[src/rtl/conv_pkg.sv]
// Shared constants and types for the 3x3 convolution engine.
//   IMG_W  : frame width/height (8)
//   K      : kernel size (3)
//   OUT_W  : valid-region width/height (IMG_W-K+1 = 6)
//   ACC_W  : accumulator / result width (16)
//   KERNEL : 1 2 1 / 2 4 2 / 1 2 1, indexed by ki*3+kj
package conv_pkg;
    localparam int IMG_W = 8;
    localparam int K     = 3;
    localparam int OUT_W = IMG_W - K + 1;
    localparam int ACC_W = 16;

    // Element [ki*3+kj] is the coefficient for kernel row ki, column kj.
    // The kernel is symmetric, so the concatenation order does not matter.
    localparam logic [8:0][2:0] KERNEL = {3'd1, 3'd2, 3'd1,
                                          3'd2, 3'd4, 3'd2,
                                          3'd1, 3'd2, 3'd1};

    typedef enum logic [1:0] {
        IDLE = 2'd0,
        LOAD = 2'd1,
        CALC = 2'd2,
        DONE = 2'd3
    } state_t;
endpackage

[src/rtl/conv_ram.sv]
// 64x8 single-port frame buffer.
//   clk     : rising-edge clock
//   wr      : write enable (synchronous write)
//   address : word address
//   din     : write data
//   dout    : registered read data; holds its value during a write cycle
// Contents are not reset.
module conv_ram (
    input  logic       clk,
    input  logic       wr,
    input  logic [5:0] address,
    input  logic [7:0] din,
    output logic [7:0] dout
);
    logic [7:0] mem [0:63];

    always_ff @(posedge clk) begin
        if (wr)
            mem[address] <= din;
        else
            dout <= mem[address];
    end
endmodule

[src/rtl/conv.sv]
// 3x3 fixed-kernel convolution over an 8x8 frame of 8-bit pixels.
// The frame is written into a 64x8 RAM in raster order, then the 36
// valid-region results are produced in raster order, 11 cycles each.
//   clk    : rising-edge clock
//   rst    : synchronous active-high reset (aborts any frame in progress)
//   in_st  : pixel strobe, sampled in IDLE/LOAD only
//   din    : pixel value
//   dout   : result, updated on each out_st pulse and held otherwise
//   out_st : one-cycle result strobe
//   busy   : high from the first accepted pixel until after the last strobe
// Build option: define CONV_NORM_EN to output acc >> 4 instead of raw acc.
module conv #(
    parameter int IMG_W = 8,
    parameter int K     = 3
) (
    input  logic        clk,
    input  logic        rst,
    input  logic        in_st,
    input  logic [7:0]  din,
    output logic [15:0] dout,
    output logic        out_st,
    output logic        busy
);
    import conv_pkg::*;

    localparam logic [5:0] LAST_PIX = 6'(IMG_W * IMG_W - 1);
    localparam logic [1:0] LAST_K   = 2'(K - 1);
    localparam logic [2:0] LAST_OUT = 3'(OUT_W - 1);

    state_t           state;
    logic [5:0]       wptr;
    logic [2:0]       row, col;
    logic [1:0]       ki, kj;
    logic [3:0]       phase;
    logic [3:0]       kidx_q;
    logic [ACC_W-1:0] acc;

    logic             ram_wr;
    logic [5:0]       ram_addr;
    logic [7:0]       ram_q;
    logic [2:0]       rsum, csum;
    logic [3:0]       kidx;
    logic [2:0]       coef;
    logic [ACC_W-1:0] prod;
    logic [ACC_W-1:0] result;

    always_comb begin
        ram_wr   = in_st && (state == IDLE || state == LOAD);
        rsum     = row + 3'(ki);
        csum     = col + 3'(kj);
        // Row-major 8-wide frame: address is simply {row, col}.
        ram_addr = (state == CALC) ? {rsum, csum} : wptr;
        kidx     = 4'(ki) * 4'd3 + 4'(kj);
        // Read data arrives one cycle after its address, so the coefficient
        // index is delayed by one cycle to stay aligned with it.
        coef     = KERNEL[kidx_q];
        prod     = ACC_W'(coef) * ACC_W'(ram_q);
`ifdef CONV_NORM_EN
        result   = ACC_W'(acc >> 4);
`else
        result   = acc;
`endif
    end

    conv_ram u_ram (
        .clk     (clk),
        .wr      (ram_wr),
        .address (ram_addr),
        .din     (din),
        .dout    (ram_q)
    );

    // Per-result phases: 0..8 issue addresses, 1..9 accumulate, 10 emits.
    always_ff @(posedge clk) begin
        if (rst) begin
            state  <= IDLE;
            wptr   <= '0;
            row    <= '0;
            col    <= '0;
            ki     <= '0;
            kj     <= '0;
            phase  <= '0;
            kidx_q <= '0;
            acc    <= '0;
            dout   <= '0;
            out_st <= 1'b0;
            busy   <= 1'b0;
        end else begin
            out_st <= 1'b0;
            kidx_q <= kidx;
            case (state)
                IDLE: begin
                    if (in_st) begin
                        wptr  <= 6'd1;
                        busy  <= 1'b1;
                        state <= LOAD;
                    end
                end
                LOAD: begin
                    if (in_st) begin
                        if (wptr == LAST_PIX) begin
                            wptr  <= '0;
                            state <= CALC;
                        end else begin
                            wptr <= wptr + 6'd1;
                        end
                    end
                end
                CALC: begin
                    if (phase <= 4'd8) begin
                        if (kj == LAST_K) begin
                            kj <= '0;
                            ki <= (ki == LAST_K) ? 2'd0 : ki + 2'd1;
                        end else begin
                            kj <= kj + 2'd1;
                        end
                    end
                    if (phase >= 4'd1 && phase <= 4'd9)
                        acc <= ((phase == 4'd1) ? '0 : acc) + prod;
                    if (phase == 4'd10) begin
                        phase  <= '0;
                        dout   <= result;
                        out_st <= 1'b1;
                        if (col == LAST_OUT) begin
                            col <= '0;
                            if (row == LAST_OUT) begin
                                row   <= '0;
                                state <= DONE;
                            end else begin
                                row <= row + 3'd1;
                            end
                        end else begin
                            col <= col + 3'd1;
                        end
                    end else begin
                        phase <= phase + 4'd1;
                    end
                end
                DONE: begin
                    busy  <= 1'b0;
                    state <= IDLE;
                end
                default: state <= IDLE;
            endcase
        end
    end
endmodule

[config.mk]
export PLATFORM = asap7
export DESIGN_NAME = conv
export DESIGN_NICKNAME = d
export VERILOG_FILES = /design/src/rtl/conv_pkg.sv /design/src/rtl/conv_ram.sv /design/src/rtl/conv.sv
export SDC_FILE = /design/constraint.sdc
export NUM_CORES = 1
export LEC_CHECK = 0
export ABC_AREA = 0
export ABC_CLOCK_PERIOD_IN_PS = 550
export BUFFER_PORTS_ARGS = -buffer_cell BUFx2_ASAP7_75t_R
export CAP_MARGIN = 10
export CORE_ASPECT_RATIO = 0.6
export CORE_UTILIZATION = 34
export CORNER = TC
export CTS_CLUSTER_SIZE = 14
export DETAILED_ROUTE_END_ITERATION = 10
export GPL_TIMING_DRIVEN = 1
export MAX_ROUTING_LAYER = M5
export PLACE_DENSITY = 0.54
export SLEW_MARGIN = 20
export SYNTH_ARGS = -nofsm -noshare
export SYNTH_HDL_FRONTEND = slang
export SYNTH_SLANG_ARGS = --single-unit
[constraint.sdc]
# times in ps, capacitances in fF
create_clock -name clk -period 550 [get_ports clk]
set_input_delay 55 -clock clk [delete_from_list [all_inputs] [get_ports clk]]
set_output_delay 55 -clock clk [all_outputs]
set_load 1 [all_outputs]
==> metrics.txt, run 1 <==
drt drc 0; CTS tree built; Clk pin slew, worst setup/hold paths 13 ps; Nets slightly above 3000; Final Non-Filler Cells around 3300; wire length on M4 978 µm; final number of hold-violating endpoints 0; crit path kind reg -> reg; latest clock arrival within the worst-skew pair 93 ps; worst hold slack around 15 ps; Synth area leaders DFFHQNx1 41%, OA21x2 13%, NAND2x1 12%; total CTS buffers 47; Clock Skews 10.6 ps; WP data arrival roughly 610 ps; CTS Sinks 579; Most used DFF post-synth DFFHQNx1; Final Wtd Congestion 0.609; Setup violations, final 0; Final Util 35.8%; GRT overflow 0; sequential area share after synthesis 40.9%; Die Span Y 29.0 µm; vias per cell 8.25; critical path launch point type flip-flop; Pwr Density 8320 nW/µm²; synth warn 1; detailed-route via count roughly 27000; DRT Wirelength 9670 µm; largest net degree at the start of global routing approximately 170; Max Clock Freq 1860 MHz; period utilization 97.8%; post-synth top area share 40.9%; Post-Syn Nets 3150; core area 1200 µm²; Synth top cells by count 579 x DFFHQNx1, 568 x NAND2x1, 537 x OA21x2; Crit-path slowest cell DFFHQNx1; setup TNS 0 ps; IO Count 29; CP delay by family, top simple AND/OR/NAND/NOR gates; FFs w/ async S/R, synth 0%; GR Util All Layers 10.9%; Critical Path, Cell by Cell BUFx3 > XNOR2x1 > AND3x2 > NOR2x2 > BUFx24 > BUFx24 > AND2x4 > OR3x1 > OA211x2 > OA33x2 > AND5x1 > AOI22x1; cell count after synthesis roughly 3100; maximum clock path buffer count 3; min-delay worst type in -> reg; iteration-0 DRC count of the detailed router between 400 and 500; DRT M2 WL 4970 µm; status complete, no violations; Routed Antenna Nets 0; RSZ-0062 raised after global routing no; actual slew at the worst max-slew pin 225 ps; routed len/inst 2.95 µm; CP most frequent cell BUFx24; Yosys reg bits about 580; CTS root buf BUFx16f; hpwl dp 6040 µm; Post-Place Cells 3224; Port Buffers 28; fin crit period 538 ps; first-pass iteration count of the detailed router 4; Syn Area/Cell 0.132 µm²; die area 1360 µm²; M3 wire length 3560 µm; largest fanout on the critical path 121; cell taking the most area after synthesis DFFHQNx1; Final Max Slew Viols 0; critical path endpoint category flip-flop; initial core utilization 34.4%; fin area 430 µm²; # diodes 0; Leak Pwr ~0.47 µW; htree depth 2; vias in the first global route 22900; cell area after synthesis 413 µm²; share of layout cells above drive strength 1 47.3%; Slew HR 29.8%; first-pass GRT wire length between 10000 and 15000 µm; synthesis-to-finish area growth 4.10%; Worst Path Buf+Inv 3; count leader, synth DFFHQNx1; Max-Cap Viols 0; Worst Path Required 622 ps; slowest stage delay, CP around 55 ps; Peak supply drop 2470 µV; Placed Area 409 µm²; Die X 47.0 µm; std cell rows 99; Netlist cell types 43
[what timing repair did]
action | 4_1_cts | 5_1_grt
setup buffers | 1 | 0
hold buffers | 1 | 0
endpoints found under the hold margin | 4 | 0
pin swaps | 1 | 0
resized for setup | 0 | 2
setup endpoints to repair | 1 | 8
[stage by stage]
| stage | power (µW) | setup slack (ps) |
|---|---|---|
| floorplan | 2220 | -1.20 |
| detailed placement | 2310 | -0.626 |
| global route | 3670 | 5.19 |
| finish | 3580 | 11.9 |
| CTS | 3590 | 25.6 |
| global placement | 2310 | -0.162 |
[worst min-delay path, stage by stage]
cell     delay [ps]
BUFx2            13
BUFx2            31
AOI21x1          13
[metal layers]
metal	GRT usage [%]	share of wire (%)
M5	1.10	1.6
M3	12.7	37
M7	-	0
M4	3.35	10
M6	-	0
M2	24.2	51
[final timing paths]
kind | start | to | slack [ps] | cells after the start
worst max-delay path | kj[0] | u_ram.dout[7] | 12 | 12
worst min register to register | u_ram.dout[6] | u_ram.dout[6] | 63 | 1
worst min-delay path | rst | acc[14] | 15 | 3
worst max register to register | kj[0] | u_ram.dout[7] | 12 | 12
[placed cells by master (no fill, tap or decap), types with 4 or more instances in the layout]
cell type,instances
AND2x2,452
AND3x1,30
AND4x1,10
AND5x1,8
AO21x1,135
AOI21x1,11
AOI22x1,8
BUFx10,4
BUFx16f,5
BUFx2,29
BUFx24,44
BUFx3,62
BUFx6f,9
DFFHQNx1,578
FAx1,14
INVx1,56
MAJx2,11
NAND2x1,568
NAND2x2,51
NOR2x1,48
OA211x2,105
OA21x2,537
OA33x2,60
OAI21x1,6
OR2x2,12
OR3x1,110
OR4x1,4
XNOR2x2,22
XOR2x2,13
[power breakdown]
part / leakage, µW / switching, µW / total [µW] / internal (µW)
clock network: 0.0330 / 471 / 1300 / 827
logic: 0.312 / 334 / 717 / 382
registers: 0.124 / 85.5 / 1560 / 1480
[sequential cells by signal, summed over array words and instances (netlist names), 2 cells and up]
register    count
state           2
dout           16
col             3
acc            16
ki              2
wptr            6
kj              2
u_ram.mem     512
phase           4
u_ram.dout      8
coef            3
row             3
[kinds of logic (layout without fill, tap and decap cells)]
kind of cell	after synthesis	after routing	share of synthesized area, %
flip-flops	579	579	40.9
AND/OR/NAND/NOR	1303	1303	28.5
AO/OA/AOI/OAI	872	872	22.3
adder cells (fa/ha/maj)	25	25	1.04
XOR/XNOR	36	36	1.40
buffers and inverters	310	213	5.84
[final cells by class]
cell class                      instances  area [µm²]
Fill cell                            5362         771
Multi-Input combinational cell       2236         220
Sequential cell                       579         169
Clock buffer                           47        20.0
Timing Repair Buffer                  106        10.5
Tap cell                              248        7.23
Inverter                               58        2.57
Clock inverter                          2       0.496
No activity file was read; power rests on OpenSTA's default activity.
==> run 2: changes to the inputs <==
- ABC_CLOCK_PERIOD_IN_PS: 550 -> 631
- PLACE_DENSITY: 0.54 -> 0.53
- clock period: 550 -> 631 ps (I/O delays scaled with it)
==> run 2 against run 1 <==
Cell area decreased by 0.68%. Clock-buffer cell count is the same. Total power shrank 13%. Highest routed layer unchanged. Worst hold slack improved by 7.6 ps. Critical path type unchanged.
==> metrics.txt, run 2 (same netlist as run 1, synthesis figures left out) <==
combinational power share 19.4%; Max-Cap Viols 0; status complete, no violations; min-delay worst type in -> reg; Peak supply drop roughly 2700 µV; vias per cell 8.37; final number of hold-violating endpoints 0; latest clock arrival within the worst-skew pair 93 ps; core area 1200 µm²; sequential power share 44.0%; setup TNS 0 ps; register-to-register setup slack between 15 and 20 ps; Post-CTS Setup Inserts 0; htree depth 2; detailed-route via count ~27000; wire length on M4 814 µm; Die X around 47 µm; maximum clock path buffer count 3; Worst Path Required between 700 and 800 ps; iteration-0 DRC count of the detailed router 587; die area 1360 µm²; Critical Path, Cell by Cell INVx1 > AND3x1 > BUFx3 > NOR2x1 > FAx1 > MAJx2 > OA221x2 > OAI21x1 > MAJx2 > AO21x1 > AOI21x1 > OR3x1 > XOR2x2 > AND2x2; worst slack, placed 24.4 ps; Routed Antenna Nets 0; Setup violations, final 0; first-pass GRT wire length 14400 µm; Slew HR approximately a quarter; fin area 427 µm²; r2r worst-path depth 14; vias in the first global route 23700; r2r startpoint phase[0]; CTS root buf BUFx16f; Switching Power 778 µW; most frequent cells in the layout 579 x DFFHQNx1, 568 x NAND2x1, 537 x OA21x2, 453 x AND2x2, 135 x AO21x1; Int Power 2330 µW; # diodes 0; commonest non-fill, non-tap cell in the layout DFFHQNx1; Switching Fraction 25.0%; DRT M2 WL between 4000 and 5000 µm; routed len/inst 3.00 µm; min-delay src rst; Endpoint, Worst Hold phase[0]; slowest stage delay, CP 105 ps; Top reg by flops u_ram.mem; FF-to-FF End acc[15]; GR Util All Layers 11.0%; share of layout cells above drive strength 1 46.7%; worst hold slack 22.3 ps; std cell rows 99; WP data arrival 687 ps; Nets around 3000; DRT Wirelength 9750 µm; Placed Area 406 µm²; GRT overflow 0; Final Non-Filler Cells between 3000 and 4000; setup ws final approximately 18 ps; first-pass iteration count of the detailed router 6; max reg flops 512; Pwr Density 7280 nW/µm²; CTS Sinks 579; Clk pin slew, worst setup/hold paths 13 ps; Max Clock Freq between 1500 and 2000 MHz; initial core utilization between 30% and 40%; period utilization roughly 100%; hpwl dp 6250 µm; critical path launch point type flip-flop; synthesis-to-finish area growth 3.39%; Leak Pwr 0.463 µW; actual slew at the worst max-slew pin 242 ps; CP most frequent cell MAJx2; total CTS buffers between 40 and 50; Final Wtd Congestion about 0.63; IO Count 29; largest net degree at the start of global routing 94; Crit-path slowest cell FAx1; Clock Skews 12.6 ps; CTS tree built; Die Span Y roughly 29 µm; fin crit period about 610 ps; RSZ-0062 raised after global routing no; worst hold path depth 3; Port Buffers 28; Post-Place Cells about 3200; Top Registers u_ram.mem: 512 flops, acc: 16 flops, dout: 16 flops; M3 wire length 3890 µm; drt drc 0; crit path kind reg -> reg; critical path endpoint category flip-flop; Final Max Slew Viols 0; largest fanout on the critical path 20; Clk network pwr share between 30% and 40%
-- run 2: cell types whose count changed in the layout (fill, tap and decap cells not counted), moves of 2 or more --
cell    delta
BUFx10     -4
BUFx24     -2
BUFx3     -31
BUFx6f    +10
INVx8      +2
-- run 2: worst max-delay path, delay by kind of cell, from the launching register on --
kind | cells | cell delay, ps
simple gates | 4 | 118
flops | 1 | 70
buf+inv | 2 | 81
fa+ha+maj | 3 | 183
compound gates | 4 | 101
xor+xnor | 1 | 33
-- run 2: layout make-up --
type / count / area, µm²
clock buffers: 47 / 20.0
clock inverters: 4 / 0.787
fillers: 5206 / 774
inverters: 58 / 2.55
multi-input cells: 2236 / 220
flip-flops and latches: 579 / 169
well taps: 248 / 7.23
repair buffers: 79 / 7.60
-- run 2: power by group through the flow --
stage	logic [µW]	clock network [µW]	registers, µW
final	602	1140	1370
after global routing	631	1180	1370
after CTS	605	1150	1370
after detailed placement	602	0	1400
after global placement	599	0	1400
after floorplan	546	0	1390
-- run 2: per-stage QoR --
step	total power [µW]	util, %
3_3_place_gp	1990	33.8
3_5_place_dp	2000	33.8
2_1_floorplan	1930	-
4_1_cts	3120	35.5
5_1_grt	3190	35.6
6_report	3110	35.6
-- run 2: how the worst max path moves through the flow --
stage,start,to,slack [ps],depth (start not counted)
floorplan,phase[0],acc[15],15,17
global placement,phase[0],acc[15],41,14
detailed placement,phase[0],acc[15],24,14
CTS,phase[0],acc[15],23,14
global route,phase[0],acc[15],0.7,14
finish,phase[0],acc[15],18,14
-- run 2: what timing repair did --
item	4_1_cts	5_1_grt
hold buffers	1	0
gates resized for setup	0	0
hold endpoints to repair	2	0
-- run 2: routing by layer --
metal  share of wire, %  vias to the layer above  track usage [%]
M1                    -                    10200                -
M2                   50                    15500             24.2
M3                   40                     1338             14.0
M4                  8.3                      139             2.10
M5                  1.4                        0             1.02
M6                    0                        0                -
M7                    0                        -                -
